Note: the PDK is modified. The flow below ran on IHP SG13G2 with a modified .lib file, in which the cells' delays, pin capacitances and power were randomly rescaled. The results are therefore not those of the original IHP SG13G2. The other PDK files (.lef, .gds, wire RC) are unchanged.

[src/rtl/icache_types_pkg.sv]
// Shared types for the direct-mapped instruction cache: FSM states, frame and address layouts.
// The address layout below assumes the default of 16 frames.
package icache_types_pkg;

    localparam int SETS_DEF  = 16;
    localparam int IDX_W_DEF = $clog2(SETS_DEF);
    localparam int TAG_W_DEF = 32 - IDX_W_DEF - 2;
    // Widest tag any legal SETS can produce (SETS = 2)
    localparam int TAG_W_MAX = 29;

    typedef enum logic {
        IDLE  = 1'b0,
        FETCH = 1'b1
    } icache_state_t;

    typedef struct packed {
        logic                 valid;
        logic [TAG_W_MAX-1:0] tag;
        logic [31:0]          data;
    } icache_frame_t;

    typedef struct packed {
        logic [TAG_W_DEF-1:0] tag;
        logic [IDX_W_DEF-1:0] idx;
        logic [1:0]           bytoff;
    } icacheaddr_t;

endpackage

[src/rtl/icache_frame_array.sv]
// Frame storage: one combinational read port, one write port, global invalidate.
// Invalidate wins over a same-cycle write's valid bit; the data and tag are still written.
module icache_frame_array #(
    parameter int SETS = 16
) (
    input  logic                        clk_i,
    input  logic                        rst_i,
    input  logic                        inval_i,
    input  logic [$clog2(SETS)-1:0]     rd_idx_i,
    output logic                        rd_valid_o,
    output logic [30-$clog2(SETS)-1:0]  rd_tag_o,
    output logic [31:0]                 rd_data_o,
    input  logic                        we_i,
    input  logic [$clog2(SETS)-1:0]     wr_idx_i,
    input  logic [30-$clog2(SETS)-1:0]  wr_tag_i,
    input  logic [31:0]                 wr_data_i,
    input  logic                        wr_set_valid_i
);
    localparam int TAG_W = 30 - $clog2(SETS);

    logic [SETS-1:0]  valid_q;
    logic [TAG_W-1:0] tag_q  [SETS];
    logic [31:0]      data_q [SETS];

    always_ff @(posedge clk_i) begin
        if (rst_i || inval_i) begin
            valid_q <= '0;
        end else if (we_i) begin
            valid_q[wr_idx_i] <= wr_set_valid_i;
        end
    end

    always_ff @(posedge clk_i) begin
        if (we_i) begin
            tag_q[wr_idx_i]  <= wr_tag_i;
            data_q[wr_idx_i] <= wr_data_i;
        end
    end

    assign rd_valid_o = valid_q[rd_idx_i];
    assign rd_tag_o   = tag_q[rd_idx_i];
    assign rd_data_o  = data_q[rd_idx_i];

endmodule

[src/rtl/icache.sv]
// Direct-mapped, one-word-per-block instruction cache with a two-state IDLE/FETCH miss FSM.
// Optional hit/miss counters are built when ICACHE_STATS_EN is defined.
module icache
    import icache_types_pkg::*;
#(
    parameter int SETS = 16
) (
    input  logic        CLK,
    input  logic        RST,
    input  logic        imemREN,
    input  logic [31:0] imemaddr,
    output logic        ihit,
    output logic [31:0] imemload,
    input  logic        flush,
    output logic        iREN,
    output logic [31:0] iaddr,
    input  logic        iwait,
    input  logic [31:0] iload
`ifdef ICACHE_STATS_EN
    ,
    output logic [31:0] hit_count,
    output logic [31:0] miss_count
`endif
);
    localparam int IDX_W = $clog2(SETS);
    localparam int TAG_W = 30 - IDX_W;

    icache_state_t  state_q, state_d;
    logic [31:0]    miss_addr_q, miss_addr_d;
    logic           flush_pend_q, flush_pend_d;
    logic           rd_valid, lookup_hit, we, set_valid;
    logic [TAG_W-1:0] rd_tag;
    logic [31:0]    rd_data;
    icache_frame_t  rd_frame;
    logic           unused_bytoff;

    assign unused_bytoff = ^imemaddr[1:0];

    icache_frame_array #(.SETS(SETS)) u_frames (
        .clk_i          (CLK),
        .rst_i          (RST),
        .inval_i        (flush),
        .rd_idx_i       (imemaddr[IDX_W+1:2]),
        .rd_valid_o     (rd_valid),
        .rd_tag_o       (rd_tag),
        .rd_data_o      (rd_data),
        .we_i           (we),
        .wr_idx_i       (miss_addr_q[IDX_W+1:2]),
        .wr_tag_i       (miss_addr_q[31:IDX_W+2]),
        .wr_data_i      (iload),
        .wr_set_valid_i (set_valid)
    );

    assign rd_frame   = '{valid: rd_valid, tag: TAG_W_MAX'(rd_tag), data: rd_data};
    assign lookup_hit = rd_frame.valid && (rd_frame.tag == TAG_W_MAX'(imemaddr[31:IDX_W+2]));

    always_ff @(posedge CLK) begin
        if (RST) begin
            state_q      <= IDLE;
            miss_addr_q  <= '0;
            flush_pend_q <= 1'b0;
        end else begin
            state_q      <= state_d;
            miss_addr_q  <= miss_addr_d;
            flush_pend_q <= flush_pend_d;
        end
    end

    always_comb begin
        state_d      = state_q;
        miss_addr_d  = miss_addr_q;
        flush_pend_d = flush_pend_q;
        ihit         = 1'b0;
        iREN         = 1'b0;
        iaddr        = '0;
        we           = 1'b0;
        set_valid    = 1'b0;
        case (state_q)
            IDLE: begin
                flush_pend_d = 1'b0;
                ihit         = imemREN && lookup_hit;
                if (imemREN && !lookup_hit) begin
                    miss_addr_d = {imemaddr[31:2], 2'b00};
                    state_d     = FETCH;
                end
            end
            FETCH: begin
                iREN  = 1'b1;
                iaddr = miss_addr_q;
                // A flush seen anywhere in this FETCH keeps the filled line invalid
                if (flush) flush_pend_d = 1'b1;
                if (!iwait) begin
                    we           = 1'b1;
                    set_valid    = !(flush || flush_pend_q);
                    flush_pend_d = 1'b0;
                    state_d      = IDLE;
                end
            end
            default: state_d = IDLE;
        endcase
    end

    assign imemload = ihit ? rd_frame.data : 32'h0;

`ifdef ICACHE_STATS_EN
    logic [31:0] hit_cnt_q, miss_cnt_q;

    always_ff @(posedge CLK) begin
        if (RST) begin
            hit_cnt_q  <= '0;
            miss_cnt_q <= '0;
        end else begin
            if (ihit) hit_cnt_q <= hit_cnt_q + 32'd1;
            if (state_q == IDLE && state_d == FETCH) miss_cnt_q <= miss_cnt_q + 32'd1;
        end
    end

    assign hit_count  = hit_cnt_q;
    assign miss_count = miss_cnt_q;
`endif

endmodule

[config.mk]
export PLATFORM = ihp-sg13g2
export DESIGN_NAME = icache
export DESIGN_NICKNAME = d
export VERILOG_FILES = /design/src/rtl/icache_types_pkg.sv /design/src/rtl/icache_frame_array.sv /design/src/rtl/icache.sv
export SDC_FILE = /design/constraint.sdc
export NUM_CORES = 1
export LEC_CHECK = 0
export ABC_AREA = 0
export BUFFER_PORTS_ARGS = -buffer_cell sg13g2_buf_4
export CORE_ASPECT_RATIO = 0.5
export CORE_MARGIN = 20
export CORE_UTILIZATION = 39
export DETAILED_ROUTE_END_ITERATION = 16
export LIB_FILES = /design/modified/sg13g2_stdcell_typ_1p20V_25C.lib
export PLACE_DENSITY = 0.63
export SKIP_CTS_REPAIR_TIMING = 1
export SYNTH_ARGS = -nofsm -noshare
export SYNTH_HDL_FRONTEND = slang
export SYNTH_SLANG_ARGS = --single-unit
[constraint.sdc]
create_clock -name CLK -period 2.74 [get_ports CLK]
set_input_delay 0.548 -clock CLK [delete_from_list [all_inputs] [get_ports CLK]]
set_output_delay 0.548 -clock CLK [all_outputs]
set_load 0.01 [all_outputs]
[ihp-sg13g2_excerpts/config.mk]
# Some lines of ihp-sg13g2/config.mk
# The design's config.mk overrides what is set with ?=.
export DONT_USE_CELLS += \
sg13g2_lgcp_1 \
sg13g2_sighold \
sg13g2_slgcp_1 \
sg13g2_dfrbp_2
export CORE_MARGIN ?= 17.5
export PLACE_DENSITY ?= 0.65
export MIN_ROUTING_LAYER    ?= Metal2
export MAX_ROUTING_LAYER    ?= Metal5
[ihp-sg13g2_excerpts/tech.lef]
# Some lines of ihp-sg13g2/lef/sg13g2_tech.lef
LAYER Metal2
  TYPE ROUTING ;
  DIRECTION VERTICAL ;
  PITCH 0.48 ;
  WIDTH 0.20 ;
END Metal2
LAYER Metal3
  TYPE ROUTING ;
  DIRECTION HORIZONTAL ;
  PITCH 0.42 ;
  WIDTH 0.20 ;
END Metal3
LAYER Metal4
  TYPE ROUTING ;
  DIRECTION VERTICAL ;
  PITCH 0.48 ;
  WIDTH 0.20 ;
END Metal4
LAYER Metal5
  TYPE ROUTING ;
  DIRECTION HORIZONTAL ;
  PITCH 0.42 ;
  WIDTH 0.20 ;
END Metal5
# Some lines of ihp-sg13g2/lef/sg13g2_stdcell.lef
SITE CoreSite
  CLASS CORE ;
  SIZE 0.48 BY 3.78 ;
END CoreSite
[ihp-sg13g2_excerpts/setRC.tcl]
# Some lines of ihp-sg13g2/setRC.tcl
# kohm/um and pF/um, for estimates until the routed wires are extracted.
set_layer_rc -layer Metal2 -resistance 2.53519E-03 -capacitance 1.69121E-04
set_layer_rc -layer Metal3 -resistance 1.54329E-03 -capacitance 1.82832E-04
set_layer_rc -layer Metal4 -resistance 6.31424E-04 -capacitance 1.66454E-04
set_layer_rc -layer Metal5 -resistance 6.84051E-04 -capacitance 8.57431E-05
set_wire_rc -signal -resistance 2.07259E-03 -capacitance 1.73072E-04
set_wire_rc -clock -resistance 2.48603E-03 -capacitance 1.44812E-04
[ihp-sg13g2_excerpts/modified/cells.lib]
/* modified .lib (not the original values) */
/* Excerpt of the modified library that the flow read. Cells: for some kinds of gate, the type with
   the most instances after synthesis (run 1). Some cells of the worst setup path after layout (run
   1) are included. Delay tables are given for some arcs of that path, cut to the rows and columns
   near its slews and loads. Further tables are examples, with their first few index points only.
   Other cells, attributes and tables are omitted. */
/* /design/modified/sg13g2_stdcell_typ_1p20V_25C.lib (modified) */
library (sg13g2_stdcell_typ_1p20V_25C) {
  delay_model : table_lookup;
  capacitive_load_unit (1,pf);
  leakage_power_unit : "1pW";
  time_unit : "1ns";
  voltage_unit : "1V";
  nom_voltage : 1.2;
  power_lut_template (POWER_7x7ds1) {
    variable_1 : input_transition_time;
    variable_2 : total_output_net_capacitance;
  }
  lu_table_template (TIMING_DELAY_7x7ds1) {
    variable_1 : input_net_transition;
    variable_2 : total_output_net_capacitance;
  }
  power_lut_template (passive_POWER_7x1ds1) {
    variable_1 : input_transition_time;
  }
  cell (sg13g2_a21oi_1) {
    area : 9.072;
    cell_leakage_power : 240.402;
    pin (Y) {
      direction : "output";
      function : "!((A1*A2)+B1)";
      timing () {
        related_pin : "A1";
        timing_sense : negative_unate;
        timing_type : combinational;
        cell_rise (TIMING_DELAY_7x7ds1) {
          index_1 ("0.0186, 0.0966");
          index_2 ("0.001, 0.0234, 0.039");
          values ( \
            "0.0478484, 0.182277, 0.274111", \
            "0.0741008, 0.215385, 0.307651" \
          );
        }
      }
    }
    pin (A1) {
      direction : "input";
      capacitance : 0.0029235;
    }
    pin (A2) {
      direction : "input";
      capacitance : 0.00295801;
    }
    pin (B1) {
      direction : "input";
      capacitance : 0.00279194;
    }
  }
  cell (sg13g2_and2_1) {
    area : 9.072;
    cell_leakage_power : 293.109;
    pin (X) {
      direction : "output";
      function : "(A*B)";
    }
    pin (A) {
      direction : "input";
      capacitance : 0.00193235;
    }
    pin (B) {
      direction : "input";
      capacitance : 0.00192745;
    }
  }
  cell (sg13g2_and4_2) {
    area : 16.3296;
    pin (X) {
      direction : "output";
      function : "(A*B*C*D)";
      timing () {
        related_pin : "A";
        timing_sense : positive_unate;
        timing_type : combinational;
        cell_rise (TIMING_DELAY_7x7ds1) {
          index_1 ("0.0966, 0.174");
          index_2 ("0.001, 0.0468, 0.078");
          values ( \
            "0.196875, 0.309565, 0.36328", \
            "0.228846, 0.3424, 0.396164" \
          );
        }
      }
    }
    pin (A) {
      direction : "input";
      capacitance : 0.00180399;
    }
    pin (B) {
      direction : "input";
      capacitance : 0.00189436;
    }
    pin (C) {
      direction : "input";
      capacitance : 0.0018927;
    }
    pin (D) {
      direction : "input";
      capacitance : 0.0018978;
    }
  }
  cell (sg13g2_buf_1) {
    area : 7.2576;
    cell_leakage_power : 318.816;
    pin (X) {
      direction : "output";
      function : "A";
      internal_power () {
        related_pin : "A";
        rise_power (POWER_7x7ds1) {
          index_1 ("0.0186, 0.0966");
          index_2 ("0.001, 0.0234");
          values ( \
            "0.00994309, 0.0106565", \
            "0.00947091, 0.0100557" \
          );
        }
      }
    }
    pin (A) {
      direction : "input";
      capacitance : 0.00169754;
    }
  }
  cell (sg13g2_buf_16) {
    area : 45.36;
    pin (X) {
      direction : "output";
      function : "A";
      timing () {
        related_pin : "A";
        timing_sense : positive_unate;
        timing_type : combinational;
        cell_rise (TIMING_DELAY_7x7ds1) {
          index_1 ("0.0186, 0.0966, 0.174, 0.3294");
          index_2 ("0.001, 0.3744");
          values ( \
            "0.0654844, 0.152032", \
            "0.109524, 0.197468", \
            "0.13809, 0.228393", \
            "0.179632, 0.274916" \
          );
        }
      }
    }
    pin (A) {
      direction : "input";
      capacitance : 0.0127874;
    }
  }
  cell (sg13g2_buf_2) {
    area : 9.072;
    pin (X) {
      direction : "output";
      function : "A";
      timing () {
        related_pin : "A";
        timing_sense : positive_unate;
        timing_type : combinational;
        cell_rise (TIMING_DELAY_7x7ds1) {
          index_1 ("0.0186, 0.0966");
          index_2 ("0.001, 0.0468, 0.078");
          values ( \
            "0.0655999, 0.147656, 0.198861", \
            "0.109405, 0.192726, 0.243875" \
          );
        }
      }
    }
    pin (A) {
      direction : "input";
      capacitance : 0.00196444;
    }
  }
  cell (sg13g2_dfrbpq_1) {
    area : 48.9888;
    cell_leakage_power : 1056.77;
    pin (Q) {
      direction : "output";
      function : "IQ";
      timing () {
        related_pin : "CLK";
        timing_sense : non_unate;
        timing_type : rising_edge;
        cell_rise (TIMING_DELAY_7x7ds1) {
          index_1 ("0.0186, 0.0966");
          index_2 ("0.001, 0.0234, 0.039");
          values ( \
            "0.212584, 0.301316, 0.360226", \
            "0.263681, 0.353195, 0.412262" \
          );
        }
      }
    }
    pin (CLK) {
      direction : "input";
      capacitance : 0.00318513;
      internal_power () {
        rise_power (passive_POWER_7x1ds1) {
          index_1 ("0.0186, 0.0966, 0.174");
          values ( \
            "0.0144713, 0.0139653, 0.0139998" \
          );
        }
      }
    }
    pin (D) {
      direction : "input";
      capacitance : 0.00163256;
    }
    pin (RESET_B) {
      direction : "input";
      capacitance : 0.00584966;
    }
    ff (IQ,IQN) {
      clear : "RESET_B'";
      clocked_on : "CLK";
      next_state : "D";
    }
  }
  cell (sg13g2_inv_1) {
    area : 5.4432;
    cell_leakage_power : 112.146;
    pin (Y) {
      direction : "output";
      function : "!(A)";
      timing () {
        related_pin : "A";
        timing_sense : negative_unate;
        timing_type : combinational;
        cell_rise (TIMING_DELAY_7x7ds1) {
          index_1 ("0.0186, 0.0966, 0.174");
          index_2 ("0.001, 0.0234, 0.039");
          values ( \
            "0.0263228, 0.108668, 0.164015", \
            "0.0509868, 0.163045, 0.220598", \
            "0.0633079, 0.206118, 0.270383" \
          );
        }
      }
    }
    pin (A) {
      direction : "input";
      capacitance : 0.00215059;
    }
  }
  cell (sg13g2_mux2_1) {
    area : 18.144;
    cell_leakage_power : 335.021;
    pin (X) {
      direction : "output";
      function : "(!S*A0)+(S*A1)";
      timing () {
        related_pin : "A0";
        timing_sense : positive_unate;
        timing_type : combinational;
        cell_fall (TIMING_DELAY_7x7ds1) {
          index_1 ("0.0186, 0.0966");
          index_2 ("0.001, 0.0234");
          values ( \
            "0.10982, 0.193926", \
            "0.145525, 0.230864" \
          );
        }
      }
      internal_power () {
        related_pin : "S";
        rise_power (POWER_7x7ds1) {
          index_1 ("0.0186, 0.0966, 0.174");
          index_2 ("0.001, 0.0234");
          values ( \
            "0.0114367, 0.0119163", \
            "0.0113216, 0.0117769", \
            "0.0112823, 0.0116484" \
          );
        }
      }
    }
    pin (A0) {
      direction : "input";
      capacitance : 0.00255811;
    }
    pin (A1) {
      direction : "input";
      capacitance : 0.00265384;
    }
    pin (S) {
      direction : "input";
      capacitance : 0.00464629;
    }
  }
  cell (sg13g2_nand2b_1) {
    area : 9.072;
    cell_leakage_power : 266.239;
    pin (Y) {
      direction : "output";
      function : "!(!A_N*B)";
    }
    pin (A_N) {
      direction : "input";
      capacitance : 0.00239913;
    }
    pin (B) {
      direction : "input";
      capacitance : 0.00323715;
    }
  }
  cell (sg13g2_nand4_1) {
    area : 10.8864;
    pin (Y) {
      direction : "output";
      function : "!(A*B*C*D)";
      timing () {
        related_pin : "D";
        timing_sense : negative_unate;
        timing_type : combinational;
        cell_fall (TIMING_DELAY_7x7ds1) {
          index_1 ("0.0966, 0.174, 0.3294");
          index_2 ("0.001, 0.0234, 0.039");
          values ( \
            "0.149048, 0.397279, 0.565666", \
            "0.173305, 0.429407, 0.598531", \
            "0.208911, 0.485001, 0.658377" \
          );
        }
      }
    }
    pin (A) {
      direction : "input";
      capacitance : 0.003072;
    }
    pin (B) {
      direction : "input";
      capacitance : 0.00322106;
    }
    pin (C) {
      direction : "input";
      capacitance : 0.0032411;
    }
    pin (D) {
      direction : "input";
      capacitance : 0.00320929;
    }
  }
  cell (sg13g2_nor2_1) {
    area : 7.2576;
    cell_leakage_power : 237.161;
    pin (Y) {
      direction : "output";
      function : "!(A+B)";
    }
    pin (A) {
      direction : "input";
      capacitance : 0.00279743;
    }
    pin (B) {
      direction : "input";
      capacitance : 0.00268554;
    }
  }
  cell (sg13g2_nor4_2) {
    area : 21.7728;
    pin (Y) {
      direction : "output";
      function : "!(A+B+C+D)";
      timing () {
        related_pin : "C";
        timing_sense : negative_unate;
        timing_type : combinational;
        cell_rise (TIMING_DELAY_7x7ds1) {
          index_1 ("0.0966, 0.174, 0.3294");
          index_2 ("0.001, 0.0468, 0.078");
          values ( \
            "0.117468, 0.400482, 0.589182", \
            "0.133702, 0.425255, 0.614199", \
            "0.156985, 0.475454, 0.666171" \
          );
        }
      }
    }
    pin (A) {
      direction : "input";
      capacitance : 0.00529817;
    }
    pin (B) {
      direction : "input";
      capacitance : 0.00525979;
    }
    pin (C) {
      direction : "input";
      capacitance : 0.0052183;
    }
    pin (D) {
      direction : "input";
      capacitance : 0.00509125;
    }
  }
  cell (sg13g2_o21ai_1) {
    area : 9.072;
    cell_leakage_power : 283.674;
    pin (Y) {
      direction : "output";
      function : "!((A1+A2)*B1)";
      timing () {
        related_pin : "A1";
        timing_sense : negative_unate;
        timing_type : combinational;
        cell_rise (TIMING_DELAY_7x7ds1) {
          index_1 ("0.0186, 0.0966, 0.174");
          index_2 ("0.001, 0.0234");
          values ( \
            "0.0695152, 0.232572", \
            "0.0991622, 0.266273", \
            "0.118439, 0.295116" \
          );
        }
      }
    }
    pin (A1) {
      direction : "input";
      capacitance : 0.00343898;
    }
    pin (A2) {
      direction : "input";
      capacitance : 0.00340741;
    }
    pin (B1) {
      direction : "input";
      capacitance : 0.00327382;
    }
  }
  cell (sg13g2_or4_1) {
    area : 14.5152;
    cell_leakage_power : 317.719;
    pin (X) {
      direction : "output";
      function : "(A+B+C+D)";
      timing () {
        related_pin : "A";
        timing_sense : positive_unate;
        timing_type : combinational;
        cell_rise (TIMING_DELAY_7x7ds1) {
          index_1 ("0.0186, 0.0966, 0.174");
          index_2 ("0.001, 0.0234");
          values ( \
            "0.107404, 0.218134", \
            "0.175902, 0.286388", \
            "0.223234, 0.335684" \
          );
        }
      }
    }
    pin (A) {
      direction : "input";
      capacitance : 0.00235494;
    }
    pin (B) {
      direction : "input";
      capacitance : 0.00227241;
    }
    pin (C) {
      direction : "input";
      capacitance : 0.00224259;
    }
    pin (D) {
      direction : "input";
      capacitance : 0.00216788;
    }
  }
  cell (sg13g2_tiehi) {
    area : 7.2576;
    cell_leakage_power : 162.004;
    pin (L_HI) {
      direction : "output";
      function : "1";
    }
  }
  cell (sg13g2_xnor2_1) {
    area : 14.5152;
    cell_leakage_power : 262.935;
    pin (Y) {
      direction : "output";
      function : "!(A^B)";
      timing () {
        related_pin : "A";
        timing_sense : non_unate;
        timing_type : combinational;
        cell_rise (TIMING_DELAY_7x7ds1) {
          index_1 ("0.0186, 0.0966");
          index_2 ("0.001, 0.0234");
          values ( \
            "0.0522203, 0.178958", \
            "0.0786603, 0.20984" \
          );
        }
      }
    }
    pin (A) {
      direction : "input";
      capacitance : 0.00640884;
    }
    pin (B) {
      direction : "input";
      capacitance : 0.00580067;
    }
  }
}
# results with the modified .lib
== The excerpt's cells in the synthesized netlist (run 1) ==
{| class="wikitable"
|+ Cells by type
! cell !! count !! area of all instances (µm²)
|-
| mux2_1 || 979 || 17763.0
|-
| dfrbpq_1 || 976 || 47813.1
|-
| buf_1 || 296 || 2148.2
|-
| and2_1 || 74 || 671.3
|-
| a21oi_1 || 53 || 480.8
|-
| nand2b_1 || 49 || 444.5
|-
| nor2_1 || 46 || 333.8
|-
| o21ai_1 || 34 || 308.4
|-
| or4_1 || 32 || 464.5
|-
| xnor2_1 || 30 || 435.5
|-
| inv_1 || 28 || 152.4
|-
| buf_16 || 20 || 907.2
|-
| buf_2 || 14 || 127.0
|-
| nand4_1 || 8 || 87.1
|-
| nor4_2 || 1 || 21.8
|-
| tiehi || 1 || 7.3
|-
| other types (18) || 456 || 12426.8
|-
| all cells || 3097 || 84592.7
|}

== Cell delays on the worst setup path of the routed design (run 1) ==
With extracted wires. A load is pins plus wire; the timer also models wire resistance, so a delay can differ from the table's value at that load.

* Kind: input to output
* Input arrival: 0.5480 ns

{| class="wikitable"
|+ Arcs
! cell !! pins !! edge in and out !! input wire delay (ns) !! input transition (ns) !! output load (pF) !! cell delay (ns) !! output arrival (ns)
|-
| buf_8 || A to X || rise to rise || 0.0001 || 0.0002 || 0.1174 || 0.1026 || 0.6506
|-
| buf_8 || A to X || rise to rise || 0.0093 || 0.0841 || 0.0071 || 0.1053 || 0.7653
|-
| buf_2 || A to X || rise to rise || 0.0000 || 0.0240 || 0.0259 || 0.1130 || 0.8784
|-
| mux4_1 || S0 to X || rise to fall || 0.0004 || 0.0727 || 0.0069 || 0.2754 || 1.1541
|-
| mux2_1 || A0 to X || fall to fall || 0.0001 || 0.0551 || 0.0043 || 0.1388 || 1.2931
|-
| mux2_2 || A1 to X || fall to fall || 0.0000 || 0.0435 || 0.0272 || 0.2010 || 1.4941
|-
| xnor2_1 || A to Y || fall to rise || 0.0009 || 0.0830 || 0.0111 || 0.1330 || 1.6281
|-
| nand4_1 || D to Y || rise to fall || 0.0001 || 0.1164 || 0.0108 || 0.2641 || 1.8923
|-
| nor4_2 || C to Y || fall to rise || 0.0001 || 0.2206 || 0.0059 || 0.1726 || 2.0651
|-
| and4_2 || A to X || rise to rise || 0.0001 || 0.1333 || 0.0475 || 0.3252 || 2.3903
|-
| buf_16 || A to X || rise to rise || 0.0032 || 0.1419 || 0.1100 || 0.1513 || 2.5448
|-
| buf_16 || A to X || rise to rise || 0.0032 || 0.0521 || 0.0447 || 0.0943 || 2.6423
|-
| buf_16 || A to X || rise to rise || 0.0014 || 0.0305 || 0.0157 || 0.0756 || 2.7192
|-
| and2_1 || A to X || rise to rise || 0.0001 || 0.0216 || 0.0139 || 0.1210 || 2.8404
|-
| buf_8 || A to X || rise to rise || 0.0003 || 0.0771 || 0.0169 || 0.1059 || 2.9465
|}

* Arrival: 2.9469 ns
* Data required time: 2.1920 ns
* Slack: -0.7549 ns

# results with the modified .lib
==> results.yml, run 1 <==
status:
  outcome: "complete, but fails checks"
  violations: "max-fanout violations, negative setup slack"
power:
  intPower_mw: 48.0
  clkPwrFrac_pct: 38.2
  pwr_density_cell_nw_per_um2: 514
  power.total_mw: 54.4
  p_seq_share_pct: 54.2
  comb_power_share_pct: 7.6
  p_leak_nw: 20300
  p_sw_share_pct: 11.7
  power_switching_mw: 6.35
  ir_drop_uv: 13000
yosys:
  ys_ff_latch: 976
  synth_mux_area_share_pct: 33.3
  synthXorXnorAreaFrac_pct: 0.515
  synthCells: 3097
  avgSynthCellArea_sq_um: 27.3
  synthDistinctLibCells: 34
  ys.warnings.count: 1
  synth-compound-area-share_pct: 1.03
  syn_area_sq_um: 84600
  synthSimpleGateAreaFrac_pct: 3.75
  ys.flop_type: "dfrbpq_1"
  synth_comb_area_leader: "multiplexers"
  ys_seq_area_share_pct: 56.5
setup_path:
  setup.worst_path.end: "imemload[26]"
  worstSetupStartpointType: "input pin"
  worstSetupPathType: "in -> out"
  crit_start: "imemaddr[5]"
  critical_path_arrival_ns: 2.95
  required_ns: 2.19
  r2r_start: "u_frames.tag_q[10][11]"
  rr_endpoint: "miss_addr_q[15]"
  path_max_fanout: 8
  worstRegToRegCells: 13
  regToRegSetupSlack_ns: 0.07
  crit_path_end_kind: "output pin"
layout:
  multi_input_area_sq_um: 32700
  nNetsFinal: 4999
  regArea_sq_um: 47800
  fillers: 11300
  area_delta_synth_final_pct: 25.2
  antenna_cells: 0
  drive_above_1_share_pct: 10.2
sta:
  finClkSkew_ns: 0.0101
  slew_headroom_pct: 75.3
  drv_slew: 0
  finalSetupViolations: 56
  drv_fanout: 1
  fin_ws_ns: -0.755
  period_share_pct: 128
  final-hold-violation-count: 0
  worstMarginPinSlew_ns: 0.618
  period_minus_slack_ns: 3.49
  fmax_ghz: 0.286
  rsz0062_at_grt: "yes"
floorplan:
  die_area_sq_um: 258000
  rows: 86
  io-pin-count: 135
  die_w_um: 699
  core_sq_um: 214000
  die_height_um: 369
  nWellTaps: 0
  start_util_pct: 39.5
clock_tree:
  cts.sink_count: 976
  clock_latency_ns: 0.47
  cts_tree: "done"
  cts_root_buffer: "buf_16"
  path_clk_slew_ns: 0.03
  numCtsBuffers: 171
  cts_max_path_buffers: 4
  cts_max_level: 5
detailed_routing:
  wl_mm: 173
  post_drt_wl_per_cell_um: 35.1
  antenna_left: 0
  post_drt_via_cell_ratio: 5.87
  drt_first_pass_iters: 4
  dr_wl_metal3_mm: 81.3
  first_iter_violations: 1126
  wl_metal4_mm: 2.71
  routed-via-count: 29000
  drt-metal2-wl_mm: 89.0
  remaining_drc_errors: 0
global_route:
  grt_overflow_total: 0
  grt_pass1_vias: 32100
  grt_max_degree: 17
  grt_pass1_wl_mm: 256
  grt_usage_pct: 8.49
  antenna_found_initial: 0
placed_design:
  dp_slack_ns: -1.49
  routabilityCongestion: 0.470
  dpl.hpwl_mm: 129
  io_buffers: 130
job:
  cap_violations: 0
min_path:
  hold_path_class: "in -> reg"
critical path, cell delays in order:
cell,delay (ns)
buf_8,0.10
buf_8,0.11
buf_2,0.11
mux4_1,0.28
mux2_1,0.14
mux2_2,0.20
xnor2_1,0.13
nand4_1,0.26
nor4_2,0.17
and4_2,0.33
buf_16,0.15
buf_16,0.09
buf_16,0.08
and2_1,0.12
buf_8,0.11
stage by stage:
stage                     hold WS [ns]  utilization, %  cells  instance area [sq um]  setup TNS, ns
final                            0.320            49.5   4934                 106000         -23.58
after global routing             0.208            49.5   4934                 106000         -30.45
after CTS                        0.195            48.8   4916                 104000         -57.05
after detailed placement         0.395            45.1   4739                  96400         -72.68
after global placement           0.396            45.1   4739                  96400         -73.85
after floorplan                  0.363               -   4073                  91700         -0.174
metal layers:
layer   track usage (%)  vias to the layer above  share of wire (%)
Metal5                0                        -             0.0075
Metal4            0.202                        2                1.6
Metal3             14.7                      355                 47
Metal2             19.4                    13600                 51
Metal1                -                    15100                  -
power groups by stage:
stage	clock, mW	combinational [mW]	sequential, mW
floorplan	0	3.12	29.4
global placement	0	3.94	29.7
detailed placement	0	4.00	29.7
CTS	20.8	4.03	29.5
global route	21.4	4.42	29.6
finish	20.8	4.12	29.5
sequential cells by signal, summed over array words and instances, names as in the netlist:
| register | cells |
|---|---|
| u_frames.data_q | 512 |
| u_frames.tag_q | 416 |
| miss_addr_q | 30 |
| u_frames.valid_q | 16 |
| flush_pend_q | 1 |
| state_q | 1 |
synth_stat cells, types with 6 or more instances:
master | instances | area share, %
buf_1 | 296 | 2.5
buf_8 | 21 | 0.59
buf_2 | 14 | 0.15
and2_1 | 74 | 0.79
buf_16 | 20 | 1.1
or4_1 | 32 | 0.55
mux2_1 | 979 | 21
o21ai_1 | 34 | 0.36
nand4_1 | 8 | 0.10
buf_4 | 19 | 0.33
nand2_1 | 40 | 0.34
xnor2_1 | 30 | 0.51
nor3_1 | 43 | 0.46
mux4_1 | 272 | 12
nand2b_1 | 49 | 0.53
nor2_1 | 46 | 0.39
nor2b_1 | 6 | 0.064
dfrbpq_1 | 976 | 57
inv_1 | 28 | 0.18
a21oi_1 | 53 | 0.57
nand3_1 | 36 | 0.39
cell families after synthesis:
family / Yosys count
other: 2
AND/OR/NAND/NOR: 343
multiplexers: 1253
flip-flops: 976
buffers and inverters: 400
AO/OA/AOI/OAI: 93
XOR/XNOR: 30
final cells by class:
cell class / count / share of cell area, %
Sequential cell: 976 / 45.2
Timing Repair Buffer: 1054 / 9.52
Tie cell: 978 / 6.70
Inverter: 30 / 0.170
Clock buffer: 177 / 7.58
Multi-Input combinational cell: 1719 / 30.9
worst min-delay path by stage:
stage	startpoint	to	slack, ns	depth (start not counted)
2_1_floorplan	u_frames.valid_q[15]	u_frames.valid_q[15]	0.36	2
3_3_place_gp	u_frames.valid_q[1]	u_frames.valid_q[1]	0.40	2
3_5_place_dp	u_frames.valid_q[1]	u_frames.valid_q[1]	0.39	2
4_1_cts	iload[13]	u_frames.data_q[5][13]	0.19	2
5_1_grt	iload[13]	u_frames.data_q[7][13]	0.21	2
6_report	iload[17]	u_frames.data_q[7][17]	0.32	2
placed cells by master, fill, tap and decap left out, types with 2 or more instances in the layout:
master and n:
xnor2_1 30, inv_1 27, inv_2 2, buf_16 192, nor2b_1 6, tiehi 976
buf_8 46, nor4_1 2, nand2b_1 49, nor2_1 45, a221oi_1 2, nand4_1 8
nand2_1 40, a21oi_1 51, dfrbpq_1 976, tielo 2, or4_1 32, or3_1 2
or2_1 2, a22oi_1 2, nor4_2 2, a21oi_2 3, buf_1 747, buf_4 121
nor3_1 42, mux2_2 7, mux2_1 974, nand3_1 36, and2_1 74, buf_2 125
o21ai_1 34, mux4_1 272
Power figures use the tool's default switching activity.
==> inputs of run 2 (changes only) <==
- BUFFER_PORTS_ARGS: -buffer_cell sg13g2_buf_4 -> -buffer_cell sg13g2_buf_2
- TNS_END_PERCENT: default -> 5
# results with the modified .lib
==> results.yml, run 2 (synthesis gave the netlist of run 1 again) <==
layout:
  largest_register_ffs: 512
  fin_cells: 4966
  fillers: 11400
  final_common_cell: "mux2_1"
  most-common-layout-cells: "978 x mux2_1, 976 x dfrbpq_1, 976 x tiehi"
  area_delta_synth_final_pct: 24.3
  multi_input_area_sq_um: 32700
  antenna_cells: 0
  regMostFlops: "u_frames.data_q"
  regArea_sq_um: 47800
  largestRegisters: "u_frames.data_q x512, u_frames.tag_q x416, miss_addr_q x30"
  nNetsFinal: 5031
  drive_above_1_share_pct: 10.2
  post-route-util_pct: 49.1
  fin_area_sq_um: 105000
floorplan:
  die_area_sq_um: 258000
  core_sq_um: 214000
  rows: 86
  die_height_um: 369
  io-pin-count: 135
  die_w_um: 699
  start_util_pct: 39.5
  nWellTaps: 0
sta:
  drv_slew: 0
  drv_fanout: 1
  finalSetupViolations: 62
  worstMarginPinSlew_ns: 0.621
  finClkSkew_ns: 0.0177
  finalSetupTns_ns: -24.48
  fmax_ghz: 0.294
  hold_ws_ns: 0.329
  fin_ws_ns: -0.662
  slew_headroom_pct: 75.2
  period_share_pct: 124
  final-hold-violation-count: 0
  period_minus_slack_ns: 3.40
  rsz0062_at_grt: "yes"
setup_path:
  path_max_fanout: 8
  path_cells: "buf_8 -> buf_16 -> buf_1 -> buf_4 -> mux4_1 -> mux4_1 -> xnor2_1 -> nor2_1 -> buf_2 -> nand4_1 -> nor2_1 -> and4_2 -> buf_16 -> buf_16 -> and2_1 -> buf_2"
  path_delay_family: "buffers and inverters"
  cp_slowest_cell: "and4_2"
  path_buf_inv: 8
  required_ns: 2.19
  worstSetupPathType: "in -> out"
  crit_top_cell: "buf_16"
  critPathMaxStageDelay_ns: 0.33
  critical_path_arrival_ns: 2.85
  worstSetupStartpointType: "input pin"
  crit_path_end_kind: "output pin"
placed_design:
  dpl_cell_area_sq_um: 96000
  routabilityCongestion: 0.466
  dpl.hpwl_mm: 130
  dp.cells: 4778
  dp_slack_ns: -1.25
  io_buffers: 130
power:
  ir_drop_uv: 9560
  pwr_density_cell_nw_per_um2: 518
  p_leak_nw: 20200
  power.total_mw: 54.4
clock_tree:
  path_clk_slew_ns: 0.03
  cts_max_level: 5
  cts_max_path_buffers: 4
  clock_latency_ns: 0.47
  numCtsBuffers: 171
  cts_root_buffer: "buf_16"
  cts_tree: "done"
  cts.sink_count: 976
detailed_routing:
  first_iter_violations: 1137
  post_drt_wl_per_cell_um: 35.4
  drt-metal2-wl_mm: 92.3
  antenna_left: 0
  drt_first_pass_iters: 4
  remaining_drc_errors: 0
  dr_wl_metal3_mm: 80.7
  routed-via-count: 29100
  wl_mm: 176
  post_drt_via_cell_ratio: 5.85
  wl_metal4_mm: 2.79
global_route:
  grt_usage_pct: 8.58
  grt_max_degree: 17
  antenna_found_initial: 0
  grt_pass1_vias: 32000
  grt_pass1_wl_mm: 257
  grt_overflow_total: 0
min_path:
  hold_path_class: "in -> reg"
status:
  violations: "max-fanout violations, negative setup slack"
  outcome: "complete, but fails checks"
job:
  cap_violations: 0
[run 2: changes by cell type in the layout (fill, tap and decap cells not counted), sizes merged]
| cell | delta |
|---|---|
| buf | +32 |
[run 2: per-layer routing]
| metal | part of all wire [%] | up-vias | global-route usage (%) |
|---|---|---|---|
| Metal5 | 0.0028 | - | 0 |
| Metal4 | 1.6 | 2 | 0.142 |
| Metal3 | 46 | 356 | 14.6 |
| Metal2 | 53 | 13600 | 20.1 |
| Metal1 | - | 15100 | - |
[run 2: final timing paths]
check / from / endpoint / slack [ns] / cells past startpoint
setup / recovery: imemaddr[5] / imemload[18] / -0.66 / 16
hold / removal: iload[14] / u_frames.data_q[11][14] / 0.33 / 2
setup reg to reg: u_frames.tag_q[4][3] / miss_addr_q[16] / 0 / 12
hold reg to reg: u_frames.data_q[9][16] / u_frames.data_q[9][16] / 0.41 / 1
[run 2: area by class of cell]
cell class | count | area share [%]
sequential | 976 | 45.5
tie | 978 | 6.75
inverter | 30 | 0.171
multi-input combinational | 1719 | 31.1
timing repair buffer | 1086 | 8.84
clock buffer | 177 | 7.64
[run 2: worst reg2reg max path, stage delays in order, from the launching register on]
cell and delay, ns:
dfrbpq_1 0.24, mux4_1 0.23, mux2_1 0.15, xnor2_1 0.08, nor2_1 0.09, or4_1 0.47, buf_1 0.14, buf_1 0.08
or4_1 0.37, buf_2 0.15, buf_2 0.13, or4_1 0.33, nand3_1 0.11
[run 2: where the power goes]
part           internal (mW)  switching (mW)
Combinational           2.86            1.28
Sequential              28.8           0.690
Clock                   16.3            4.43
Total                   48.0            6.40
==> inputs of run 3 (changes only) <==
- CELL_PAD_IN_SITES_DETAIL_PLACEMENT: default -> 1
- CELL_PAD_IN_SITES_GLOBAL_PLACEMENT: default -> 1
- PLACE_DENSITY: 0.63 -> 0.7
# results with the modified .lib
==> results.yml, run 3 (synthesis gave the netlist of run 1 again) <==
status:
  outcome: "complete, but fails checks"
  violations: "max-fanout violations, negative setup slack"
job:
  cap_violations: 0
setup_path:
  critical_path_arrival_ns: 2.83
  critPathMaxStageDelay_ns: 0.39
  path_cells: "buf_16 -> buf_8 -> buf_2 -> buf_2 -> buf_2 -> buf_1 -> mux4_1 -> mux4_1 -> and2_1 -> buf_2"
  worstSetupPathType: "in -> out"
  required_ns: 2.19
  path_max_fanout: 8
  worstSetupStartpointType: "input pin"
  crit_top_cell: "buf_2"
  cp_slowest_cell: "mux4_1"
  crit_path_end_kind: "output pin"
  regToRegSetupSlack_ns: -0.01
global_route:
  grt_overflow_total: 0
  grt_max_degree: 17
  grt_pass1_vias: 33100
  grt_usage_pct: 9.14
  antenna_found_initial: 1
  grt_pass1_wl_mm: 273
layout:
  most-common-layout-cells: "976 x mux2_1, 976 x tiehi, 973 x dfrbpq_1"
  nNetsFinal: 5049
  largest_register_ffs: 512
  fin_cells: 4984
  regMostFlops: "u_frames.data_q"
  antenna_cells: 0
  area_delta_synth_final_pct: 24.5
  largestRegisters: "u_frames.data_q x512, u_frames.tag_q x416, miss_addr_q x30"
  drive_above_1_share_pct: 10.8
floorplan:
  io-pin-count: 135
  core_sq_um: 214000
  rows: 86
  die_w_um: 699
  nWellTaps: 0
  die_height_um: 369
  start_util_pct: 39.5
  die_area_sq_um: 258000
placed_design:
  io_buffers: 130
  dp.cells: 4798
  dpl.hpwl_mm: 140
  routabilityCongestion: 0.473
clock_tree:
  clock_latency_ns: 0.48
  cts.sink_count: 976
  cts_max_path_buffers: 4
  cts_root_buffer: "buf_16"
  path_clk_slew_ns: 0.03
  numCtsBuffers: 171
  cts_tree: "done"
  cts_max_level: 5
sta:
  rsz0062_at_grt: "yes"
  period_share_pct: 123
  finalSetupTns_ns: -20.62
  final-hold-violation-count: 0
  finalSetupViolations: 65
  slew_headroom_pct: 60.8
  drv_fanout: 1
  fmax_ghz: 0.296
  drv_slew: 0
  worstMarginPinSlew_ns: 0.983
  fin_ws_ns: -0.641
  period_minus_slack_ns: 3.38
  finClkSkew_ns: 0.0265
power:
  p_leak_nw: 19000
  power.total_mw: 54.6
  ir_drop_uv: 8340
  pwr_density_cell_nw_per_um2: 518
detailed_routing:
  wl_mm: 187
  antenna_left: 0
  post_drt_wl_per_cell_um: 37.4
  remaining_drc_errors: 0
  post_drt_via_cell_ratio: 5.89
  first_iter_violations: 1212
  drt_first_pass_iters: 5
  routed-via-count: 29400
min_path:
  hold_path_class: "in -> reg"
-- run 3: cell types whose count changed in the layout (fill, tap and decap cells not counted), moves of 2 or more --
cell / change
and2_1: +5
dfrbpq_1: -3
and2_2: -5
mux2_1: -2
dfrbpq_2: +3
buf_8: +11
buf_1: -10
mux2_2: +2
buf_16: -4
buf_2: +15
buf_4: +6
-- run 3: path summary, 6_finish.rpt --
path / from / to / depth (start not counted)
max: imemaddr[4] / imemload[25] / 10
max reg2reg: state_q / u_frames.data_q[11][29] / 6
min reg2reg: u_frames.data_q[4][0] / u_frames.data_q[4][0] / 1
min: iload[22] / u_frames.data_q[3][22] / 2
-- run 3: report_power, final --
group,internal [mW],total [mW],switching (mW)
combinational,2.89,4.21,1.32
clock,16.3,20.9,4.49
sequential,28.8,29.5,0.709
-- run 3: final cells by class --
cell class	instances	area (sq um)
Timing Repair Buffer	1104	9520
Fill cell	12800	109000
Multi-Input combinational cell	1719	32700
Sequential cell	976	47800
Tie cell	978	7100
Inverter	30	174
Clock buffer	177	8030
-- run 3: routing by layer --
metal / up-vias / track usage [%] / wire, um
Metal5: - / 0 / 14
Metal4: 2 / 0.162 / 3110
Metal3: 329 / 15.1 / 83500
Metal2: 13900 / 22.0 / 100000
Metal1: 15200 / - / -
-- run 3: stage by stage --
| stage | hold WS [ns] | util [%] | worst slack [ns] | instance area, sq um |
|---|---|---|---|---|
| 2_1_floorplan | 0.363 | - | -0.0114 | 91700 |
| 3_3_place_gp | 0.399 | 45.0 | -1.44 | 96200 |
| 3_5_place_dp | 0.402 | 45.0 | -1.40 | 96200 |
| 4_1_cts | 0.204 | 48.7 | -1.42 | 104000 |
| 5_1_grt | 0.195 | 49.2 | -0.862 | 105000 |
| 6_report | 0.333 | 49.2 | -0.641 | 105000 |
-- run 3: critical path: cells and delay by family --
kind	cells	cell delay [ns]
buf+inv	7	1.49
mux	2	0.68
simple gates	1	0.12
